### src/rtl/fetch_sequencer.sv
// Program-ROM fetch sequencer: owns the PC, registers each ROM word into a
// one-entry output stage and hands it to execute with a pre-decoded class.
module fetch_sequencer #(
   parameter int unsigned PROG_LEN = 7,
   parameter bit          WRAP     = 1'b0
) (
   input  logic        i_clk,
   input  logic        i_rst,
   input  logic        i_start,
   input  logic        i_pause,
   input  logic        i_jump,
   input  logic [15:0] i_jump_addr,
   output logic [15:0] o_rom_addr,
   input  logic [17:0] i_rom_data,
   output logic [17:0] o_instr,
   output logic [1:0]  o_class,
   output logic        o_valid,
   input  logic        i_ready,
   output logic [15:0] o_pc_out,
   output logic        o_done,
   output logic [15:0] o_count,
   output logic [1:0]  dbg_state
);

   localparam logic [1:0] ST_IDLE = 2'd0;
   localparam logic [1:0] ST_RUN  = 2'd1;
   localparam logic [1:0] ST_DONE = 2'd2;

   localparam logic [15:0] LEN  = 16'(PROG_LEN);
   localparam logic [15:0] LAST = 16'(PROG_LEN - 1);

   // Handshake: a word moves to execute in every cycle where o_valid and
   // i_ready are both high; o_valid never drops without an accept, a jump
   // flush or reset, and o_instr is stable while o_valid is high and unaccepted.

   logic [1:0]  state;
   logic [15:0] pc;
   logic        fetch;
   logic        accept;
   logic        jump_take;
   logic        pc_out_of_range;

   always_comb begin
      pc_out_of_range = (pc >= LEN);
      accept          = o_valid && i_ready;
      jump_take       = i_jump && ((state == ST_RUN) || (state == ST_DONE));
      fetch           = (state == ST_RUN) && !i_pause && !i_jump &&
                        !pc_out_of_range && (!o_valid || i_ready);
   end

   always_ff @(posedge i_clk) begin
      if (i_rst) begin
         state    <= ST_IDLE;
         pc       <= 16'd0;
         o_valid  <= 1'b0;
         o_instr  <= 18'd0;
         o_pc_out <= 16'd0;
         o_count  <= 16'd0;
      end else begin
         case (state)
            ST_IDLE: begin
               if (i_start) begin
                  state <= ST_RUN;
                  pc    <= 16'd0;
               end
            end
            ST_RUN: begin
               // An out-of-range PC (end of program or a jump past it) parks in
               // DONE; with WRAP set only a jump can produce one.
               if (!i_jump && pc_out_of_range) state <= ST_DONE;
            end
            ST_DONE: begin
               if (i_jump) state <= ST_RUN;
            end
            default: state <= ST_IDLE;
         endcase

         if (jump_take) begin
            pc <= i_jump_addr;
         end else if (fetch) begin
            pc <= (WRAP && (pc == LAST)) ? 16'd0 : pc + 16'd1;
         end

         // Jump flushes the held word even if it is being accepted this cycle.
         if (jump_take) begin
            o_valid <= 1'b0;
         end else if (fetch) begin
            o_valid  <= 1'b1;
            o_instr  <= i_rom_data;
            o_pc_out <= pc;
         end else if (accept) begin
            o_valid <= 1'b0;
         end

         if (accept && (o_count != 16'hFFFF)) o_count <= o_count + 16'd1;
      end
   end

   // Class bits are numbered MSB-first: bit 0 of the instruction is o_instr[17].
   always_comb begin
      o_class = 2'b01;
      if (o_instr[17:16] == 2'b00)       o_class = 2'b00;
      else if (o_instr[17:15] == 3'b110) o_class = 2'b10;
      else if (o_instr[17:15] == 3'b111) o_class = 2'b11;
   end

   assign o_rom_addr = pc;
   assign o_done     = (state == ST_DONE) && !o_valid;
   assign dbg_state  = state;

endmodule

### config.mk
export PLATFORM = asap7
export DESIGN_NAME = fetch_sequencer
export DESIGN_NICKNAME = d
export VERILOG_FILES = /design/src/rtl/fetch_sequencer.sv
export SDC_FILE = /design/constraint.sdc
export NUM_CORES = 1
export LEC_CHECK = 0
export BUFFER_PORTS_ARGS = -buffer_cell BUFx2_ASAP7_75t_R
export CAP_MARGIN = 25
export CORE_MARGIN = 1
export CORE_UTILIZATION = 55
export CORNER = TC
export CTS_CLUSTER_SIZE = 10
export DETAILED_ROUTE_END_ITERATION = 8
export PLACE_DENSITY = 0.86
export SYNTH_ARGS = -nofsm -noshare
export SYNTH_HDL_FRONTEND = slang
export SYNTH_SLANG_ARGS = --single-unit
### constraint.sdc
# times in ps, capacitances in fF
create_clock -name i_clk -period 570 [get_ports i_clk]
set_input_delay 114 -clock i_clk [delete_from_list [all_inputs] [get_ports i_clk]]
set_output_delay 114 -clock i_clk [all_outputs]
set_load 1 [all_outputs]
==> results of run 1 <==
-- cell families after synthesis --
family                    after synthesis  share of synthesized area (%)
buffers and inverters                  96                           11.5
DFF                                    69                           46.9
AOI/OAI and AO/OA                      74                           19.6
xor gates and xnor gates                3                           1.12
and+or+nand+nor                        93                           20.8
-- routing by layer --
| layer | vias up | GRT usage (%) |
|---|---|---|
| M6 | 0 | 0 |
| M3 | 230 | 16.4 |
| M7 | - | 0 |
| M5 | 0 | 4.75 |
| M4 | 61 | 4.32 |
| M2 | 1684 | 19.3 |
| M1 | 1326 | - |
-- power by group through the flow --
| stage | combinational, W | sequential (W) | clock, W |
|---|---|---|---|
| 5_1_grt | 0.0000399 | 0.000155 | 0.0000790 |
| 4_1_cts | 0.0000382 | 0.000154 | 0.0000748 |
| 2_1_floorplan | 0.0000276 | 0.000160 | 0 |
| 6_report | 0.0000381 | 0.000154 | 0.0000743 |
| 3_5_place_dp | 0.0000381 | 0.000161 | 0 |
| 3_3_place_gp | 0.0000377 | 0.000161 | 0 |
-- placed cells by master, fill, tap and decap left out, types with 2 or more instances in the layout --
cell type,Yosys,layout
AND2x2,3,3
AND3x1,24,24
AND4x1,7,7
AND5x1,2,2
AO21x1,8,8
AO32x1,14,14
AOI211x1,3,3
AOI21x1,2,2
BUFx2,17,123
BUFx4f,0,2
DFFHQNx1,69,69
INVx1,76,75
NAND2x1,23,23
NAND3x1,2,2
NOR2x1,5,5
NOR3x1,4,4
OA211x2,24,24
OA21x2,14,14
OAI21x1,8,8
OR2x2,5,5
OR3x1,9,9
OR4x1,3,3
OR4x2,2,2
OR5x1,2,2
XNOR2x2,2,2
-- final cells by class --
cell class                 instances  area [sq um]
fill                             403          23.4
sequential                        69          20.1
multi-input combinational        170          17.8
timing repair buffer             113          8.33
inverter                          76          3.34
tap                               64          1.87
clock buffer                      14          1.11
clock inverter                     1        0.0729
-- per-stage QoR --
stage	hold slack, ps	instance area (sq um)
6_report	58.2	52.6
5_1_grt	59.8	52.6
4_1_cts	58.5	52.6
3_5_place_dp	59.0	51.5
3_3_place_gp	59.2	51.5
2_1_floorplan	61.4	42.9
-- registers in the layout, summed over array words and instances (netlist names) --
signal / flops
o_rom_addr: 16
o_pc_out: 16
o_instr: 18
dbg_state: 2
o_count: 16
o_valid: 1
-- worst paths after layout --
check / from / to / depth (start not counted)
max: dbg_state[0] / o_instr[15] / 6
min: o_pc_out[15] / o_pc_out[15] / 2
max reg2reg: dbg_state[0] / o_instr[15] / 6
min reg2reg: o_pc_out[15] / o_pc_out[15] / 2
-- worst max-delay path, cell delays in order, from the launching register on --
cell      delay, ps
DFFHQNx1         84
NOR2x1           27
AND4x1           34
NAND3x1          68
BUFx6f           55
NAND2x1          13
OA211x2          37
-- cell usage after synthesis (2+ instances only) --
cell type	number	area, sq um
NAND3x1	2	0.321
NOR3x1	4	0.642
AOI211x1	3	0.525
AND5x1	2	0.233
AND4x1	7	0.714
AO21x1	8	0.700
AND2x2	3	0.262
DFFHQNx1	69	20.1
OR4x1	3	0.306
XNOR2x2	2	0.321
AOI21x1	2	0.233
BUFx2	17	1.24
NAND2x1	23	2.01
OA21x2	14	1.43
AO32x1	14	1.63
OR2x2	5	0.437
OR5x1	2	0.233
BUFx6f	2	0.292
OR3x1	9	0.787
OAI21x1	8	0.933
OR4x2	2	0.233
INVx1	76	3.32
OA211x2	24	2.80
AND3x1	24	2.10
NOR2x1	5	0.437
==> results by group, run 1 <==
Power and ir drop
  – Sw power: 0.0000693 W
  – Internal: 0.000197 W
  – Comb pwr share: 14.3%
  – Clock power frac: 27.8%
  – Switching Share: 26.0%
  – Fraction of power consumed by sequential logic: 57.9%
  – Max VDD drop: 0.00145 V
  – Leakage power: 50.4 nW
  – Power consumption: 0.000267 W
  – Pwr Density: 5070 nW/um^2

Final layout
  – Share of post-route cells with drive strength above 1: 41.1%
  – Antenna cells: 0
  – Layout area overhead: 22.8%
  – Layout Nets: 479
  – Layout Utilization: 69.2%
  – Non-filler cells, final: 507

Clock network
  – Max clock buf depth: 2
  – Worst-Skew Late Latency: 61 ps
  – CTS Hold Bufs: 0
  – Post-CTS Resized: 0
  – Root Buffer: BUFx2
  – CTS sink count: 69
  – CTS tree: built
  – H-tree levels: 3
  – Worst-path clk slew: 34 ps
  – CTS buffer count: 9
  – Setup bufs post-CTS: 0

Placed design
  – Cells after DPL: 492
  – IO Port Bufs: 111
  – Post-Place Setup Slack: 195 ps
  – HPWL Detailed: 657 um
  – Routability cong.: 0.540

Critical path
  – Reg2Reg Setup Slack: 236 ps
  – CP max FO: 40
  – Startpoint types: flop
  – Crit path arrival time: 390 ps
  – CP required: 626 ps
  – Worst setup path class: reg2reg
  – Worst Setup End Kind: flop

STA
  – Finish-stage setup viols: 0
  – FMAX: 3.00 GHz
  – Final clock skew: 6.25 ps
  – Hold Vio Cnt, Final: 0
  – Max-Slew Margin vs Limit: 60.3%
  – Final worst slack: 236 ps
  – Period utilization: 58.6%
  – Max-slew violations: 0
  – RSZ-0062 raised after global routing: false
  – Period minus WS final: 334 ps
  – Worst-Margin Slew: 127 ps
  – Setup TNS: 0 ps

Synthesis
  – Post-Synthesis Cells: 335
  – Synth unique cells: 30
  – Seq/Total Area, Yosys: 46.9%
  – FF+latch count, synth: 69
  – Syn Nets: 375
  – Synth Flop Type: DFFHQNx1
  – Yosys Warn Count: 1
  – Area of the mapped netlist: 42.9 sq um
  – Async S/R FF share, synth: 0%
  – Average cell area after synthesis: 0.128 sq um

Global routing
  – Vias in the first global route: 3,134
  – Total GRT Usage: 9.04%
  – Aggregate global routing overflow: 0
  – First-pass GRT wire length: 1350 um
  – Largest net degree at the start of global routing: 41

Floorplanning
  – DIE AREA: 117 sq um
  – Core Area: 76.0 sq um
  – Initial core utilization: 56.4%
  – # IOs: 112
  – Die Y: 10.8 um
  – Die X: 10.8 um
  – Num rows: 32

Routing
  – Vias/cell: 6.51
  – DR DRC count: 0
  – Post-route antenna net violation count: 0
  – M3 Wirelength: 372 um
  – Via count: 3,301
  – Drt initial violations: 90
  – Post-Route WL: 851 um
  – Drt wl/cell: 1.68 um
  – M2 WL: 297 um
  – DR WL M4: 119 um
  – Max Used Layer: M5
  – DRT Pass-1 Iters: 4

Run
  – # Max-Cap Violations: 0

Min path
  – Hold WC Path Type: reg2reg

Status
  – Status: finished, final reports clean
No activity file was read; power rests on OpenSTA's default activity.
==> inputs of run 2 (changes only) <==
Settings changed: CORE_UTILIZATION 55 to 51, PLACE_DENSITY 0.86 to 0.81.
Clock period 570 ps to 350 ps, I/O delays scaled along.
==> run 2 against run 1 <==
Critical path depth shrank 1. Routed wire length is 1.4% higher. Die area rose by 6.4%. Maximum frequency rose by 11%. Cell area grew 1.0%. Register-to-register slack got worse by 190 ps. Count of clock-buffer cells in the layout increased by 1. Clock skew rose by 0.058 ps. Worst setup slack lost 190 ps. Non-clock buffer count increased by 3.
==> results by group, run 2 (synthesis results as in run 1) <==
Clock network
  – Setup bufs post-CTS: 0
  – CTS tree: built
  – Root Buffer: BUFx2
  – CTS Hold Bufs: 0
  – Post-CTS Resized: 0
  – CTS buffer count: 9
  – H-tree levels: 3
  – Max clock buf depth: 2
  – Worst-Skew Late Latency: 63 ps
  – Worst-path clk slew: 34 ps
  – CTS sink count: 69

Power and ir drop
  – Pwr Density: 8510 nW/um^2
  – Leakage power: 51.3 nW
  – Max VDD drop: 0.00244 V

Routing
  – Via count: 3,307
  – M2 WL: 319 um
  – Drt initial violations: 87
  – DR DRC count: 0
  – Post-Route WL: 863 um
  – Vias/cell: 6.46
  – M3 Wirelength: 391 um
  – DRT Pass-1 Iters: 4
  – DR WL M4: 101 um
  – Drt wl/cell: 1.69 um
  – Post-route antenna net violation count: 0

Critical path
  – CP required: 396 ps
  – Startpoint types: flop
  – CP max stage cell: DFFHQNx1
  – Crit path arrival time: 348 ps
  – Crit path cell chain: OR4x2, OR2x2, OR5x1, OA21x2, AOI211x1
  – Worst path buffer plus inverter count: 0
  – Reg-to-Reg Start: o_count[1]
  – Worst setup path class: reg2reg
  – Reg-to-Reg End: o_count[14]
  – Worst Setup End Kind: flop
  – Worst r2r path cells: 5
  – Cell family with most CP delay: simple AND/OR/NAND/NOR gates
  – Max stage delay on crit path: 72 ps
  – Reg2Reg Setup Slack: 48 ps
  – CP max FO: 7

STA
  – Hold Slack: 25.7 ps
  – Finish-stage setup viols: 0
  – Period minus WS final: 302 ps
  – Period utilization: 86.2%
  – RSZ-0062 raised after global routing: false
  – Worst-Margin Slew: 91.3 ps
  – Max-slew violations: 0
  – FMAX: 3.31 GHz
  – Hold Vio Cnt, Final: 0
  – Setup TNS: 0 ps
  – Max-Slew Margin vs Limit: 71.5%
  – Final clock skew: 6.31 ps

Final layout
  – Layout Nets: 482
  – Non-filler cells, final: 512
  – Layout area overhead: 24.0%
  – Design Area, Final: 53.2 sq um
  – Most frequent cells in the layout: 123 x BUFx2, 75 x INVx1, 69 x DFFHQNx1
  – Largest Register: o_instr
  – Share of post-route cells with drive strength above 1: 41.5%
  – Antenna cells: 0
  – Commonest non-fill, non-tap cell in the layout: BUFx2
  – Layout Utilization: 65.4%
  – Largest register FFs: 18

Floorplanning
  – Num rows: 33
  – DIE AREA: 125 sq um
  – # IOs: 112
  – Die X: 11.2 um
  – Initial core utilization: 52.7%
  – Core Area: 81.3 sq um
  – Die Y: 11.2 um

Placed design
  – HPWL Detailed: 654 um
  – IO Port Bufs: 111
  – Area after DPL: 51.8 sq um
  – Routability cong.: 0.537
  – Cells after DPL: 497

Min path
  – Hold WC Path Type: in2reg
  – Hold EP: o_count[10]
  – Worst Min Path Start: i_rst
  – Hold path cells: 2

Global routing
  – First-pass GRT wire length: 1420 um
  – Total GRT Usage: 8.63%
  – Largest net degree at the start of global routing: 38
  – Vias in the first global route: 3,218
  – Aggregate global routing overflow: 0

Run
  – # Max-Cap Violations: 0

Status
  – Status: finished, final reports clean
## run 2: changes by cell type in the layout (fill, tap and decap cells not counted)
cell	delta
BUFx3	+3
BUFx10	+2
BUFx4f	-1
INVx3	-1
## run 2: cell type report
type | instances | area, sq um
fillers | 463 | 28.1
repair buffers | 116 | 8.59
clock buffers | 15 | 1.40
flip-flops and latches | 69 | 20.1
well taps | 66 | 1.92
multi-input cells | 170 | 17.8
inverters | 76 | 3.34
## run 2: routing by layer
| metal | share of wire [%] | vias up | track usage (%) |
|---|---|---|---|
| M2 | 37 | 1699 | 18.7 |
| M4 | 12 | 67 | 3.90 |
| M6 | 0 | 0 | 0 |
| M1 | - | 1332 | - |
| M5 | 5.8 | 0 | 4.11 |
| M7 | 0 | - | 0 |
| M3 | 45 | 209 | 15.9 |
## run 2: worst max path at each step
stage | cells past startpoint | end | from
6_report | 5 | o_count[14] | o_count[1]
5_1_grt | 5 | o_count[14] | o_count[1]
4_1_cts | 5 | o_count[14] | o_count[1]
3_5_place_dp | 7 | o_rom_addr[0] | i_ready
3_3_place_gp | 7 | o_rom_addr[0] | i_ready
2_1_floorplan | 7 | o_count[13] | o_count[0]
## run 2: stage by stage
| stage | worst slack [ps] | total power (W) |
|---|---|---|
| final | 48.2 | 0.000453 |
| after floorplan | 66.1 | 0.000305 |
| after CTS | 48.1 | 0.000454 |
| after detailed placement | 52.7 | 0.000324 |
| after global placement | 54.2 | 0.000324 |
| after global routing | 39.8 | 0.000464 |
## run 2: power breakdown
part / leakage (nW) / internal (W) / switching, W
registers: 15.2 / 0.000245 / 0.00000645
logic: 34.5 / 0.0000318 / 0.0000310
clock network: 1.57 / 0.0000629 / 0.0000758
total: 51.3 / 0.000339 / 0.000113
==> inputs of run 3 (changes only) <==
==> constraint.sdc (replaced) <==
# times in ps, capacitances in fF
create_clock -name i_clk -period 350 [get_ports i_clk]
set_input_delay 0 -clock i_clk [delete_from_list [all_inputs] [get_ports i_clk]]
set_output_delay 0 -clock i_clk [all_outputs]
set_load 1 [all_outputs]
==> run 3 against run 2 <==
Die area stayed put. Critical path type unchanged. Critical path depth stayed put. Final cell count is 22% higher.
==> results by group, run 3 (synthesis results as in run 1) <==
Status
  – Status: finished, final reports clean

Final layout
  – Largest Register: o_instr
  – Design Area, Final: 62.1 sq um
  – Largest register FFs: 18
  – Layout area overhead: 44.9%
  – Antenna cells: 0
  – Commonest non-fill, non-tap cell in the layout: BUFx2
  – Most frequent cells in the layout: 234 x BUFx2, 75 x INVx1, 69 x DFFHQNx1
  – Layout Nets: 595
  – Share of post-route cells with drive strength above 1: 53.4%
  – Non-filler cells, final: 626

Routing
  – DR WL M4: 139 um
  – M2 WL: 328 um
  – Drt initial violations: 65
  – DR DRC count: 0
  – Drt wl/cell: 1.71 um
  – M3 Wirelength: 544 um
  – Via count: 3,948
  – Post-route antenna net violation count: 0
  – Post-Route WL: 1070 um
  – DRT Pass-1 Iters: 4
  – Vias/cell: 6.31

Clock network
  – CTS sink count: 69
  – Worst-Skew Late Latency: 64 ps
  – Worst-path clk slew: 39 ps
  – Setup bufs post-CTS: 0
  – CTS tree: built
  – H-tree levels: 3
  – Max clock buf depth: 2
  – Root Buffer: BUFx2
  – CTS buffer count: 9

Placed design
  – Post-Place Setup Slack: 52.8 ps
  – Routability cong.: 0.528
  – Cells after DPL: 496
  – HPWL Detailed: 666 um
  – IO Port Bufs: 111
  – Area after DPL: 51.8 sq um

Critical path
  – Reg-to-Reg End: o_count[14]
  – Worst Setup End Kind: flop
  – Reg2Reg Setup Slack: 43 ps
  – Startpoint types: flop
  – Reg-to-Reg Start: o_count[1]
  – CP max FO: 7
  – Worst r2r path cells: 5
  – CP max stage cell: DFFHQNx1
  – Worst path buffer plus inverter count: 0
  – Crit path cell chain: OR4x2, OR2x2, OR5x1, OA21x2, AOI211x1
  – Crit path arrival time: 354 ps
  – Max stage delay on crit path: 73 ps
  – CP required: 397 ps
  – Cell family with most CP delay: simple AND/OR/NAND/NOR gates
  – Worst setup path class: reg2reg

Global routing
  – Vias in the first global route: 3,825
  – First-pass GRT wire length: 1690 um
  – Largest net degree at the start of global routing: 44
  – Aggregate global routing overflow: 0
  – Total GRT Usage: 10.5%

Min path
  – Worst Min Path Start: i_jump_addr[11]
  – Hold path cells: 5
  – Hold WC Path Type: in2reg
  – Hold EP: o_rom_addr[11]

Floorplanning
  – Num rows: 33
  – Die X: 11.2 um
  – Initial core utilization: 52.7%
  – # IOs: 112
  – Core Area: 81.3 sq um
  – Die Y: 11.2 um
  – DIE AREA: 125 sq um

STA
  – Period utilization: 87.8%
  – Hold Vio Cnt, Final: 0
  – Max-slew violations: 0
  – Final clock skew: 7.05 ps
  – RSZ-0062 raised after global routing: false
  – Finish-stage setup viols: 0
  – FMAX: 3.26 GHz
  – Hold Slack: 3.57 ps
  – Period minus WS final: 307 ps
  – Max-Slew Margin vs Limit: 72.0%
  – Final worst slack: 42.8 ps
  – Worst-Margin Slew: 89.6 ps
  – Setup TNS: 0 ps

Power and ir drop
  – Leakage power: 62.1 nW
  – Pwr Density: 8470 nW/um^2
  – Max VDD drop: 0.00368 V

Run
  – # Max-Cap Violations: 0
==> run 3: cell count changes in the layout (fill, tap and decap cells not counted) <==
cell    before  now
BUFx6f       1    2
BUFx3        4    2
BUFx24       0    2
BUFx2      123  234
INVx3        0    3
BUFx10       2    1
==> run 3: how the worst max path moves through the flow <==
stage | from | to | slack (ps) | cells after the start
floorplan | o_count[0] | o_count[13] | 66 | 7
finish | o_count[1] | o_count[14] | 43 | 5
CTS | o_count[1] | o_count[14] | 45 | 5
global route | o_count[1] | o_count[14] | 32 | 5
detailed placement | o_count[1] | o_count[14] | 53 | 5
global placement | o_count[1] | o_count[14] | 57 | 5
==> run 3: power by group <==
part           total [W]  switching [W]  internal [W]
combinational  0.0000856      0.0000380     0.0000476
clock           0.000190      0.0000872      0.000103
sequential      0.000251     0.00000673      0.000244
total           0.000527       0.000132      0.000395
==> run 3: stage by stage <==
stage | power, W | utilization [%]
5_1_grt | 0.000538 | 76.4
2_1_floorplan | 0.000305 | -
3_5_place_dp | 0.000324 | 63.7
4_1_cts | 0.000522 | 75.6
3_3_place_gp | 0.000324 | 63.7
6_report | 0.000527 | 76.4
==> run 3: final cells by class <==
type / count / area, sq um
clock buffers: 13 / 1.85
well taps: 66 / 1.92
clock inverters: 3 / 0.219
flip-flops and latches: 69 / 20.1
repair buffers: 229 / 16.9
multi-input cells: 170 / 17.8
inverters: 76 / 3.34
fillers: 373 / 19.2
==> run 3: routing by layer <==
metal	up-vias	global-route usage [%]	part of all wire, %
M3	301	23.3	51
M4	70	4.38	13
M5	0	4.18	5.2
M6	0	0	0
M1	1559	-	-
M2	2018	19.2	31
M7	-	0	0
==> run 3: what timing repair did <==
| action | CTS | global route |
|---|---|---|
| hold buffers | 105 | 9 |
| endpoints found under the hold margin | 45 | 5 |
| gates resized for setup | 0 | 0 |
==> run 3: worst min-delay path, cell delays in order <==
cell	delay, ps
BUFx2	15
BUFx2	17
BUFx2	17
AO32x1	21
BUFx2	18
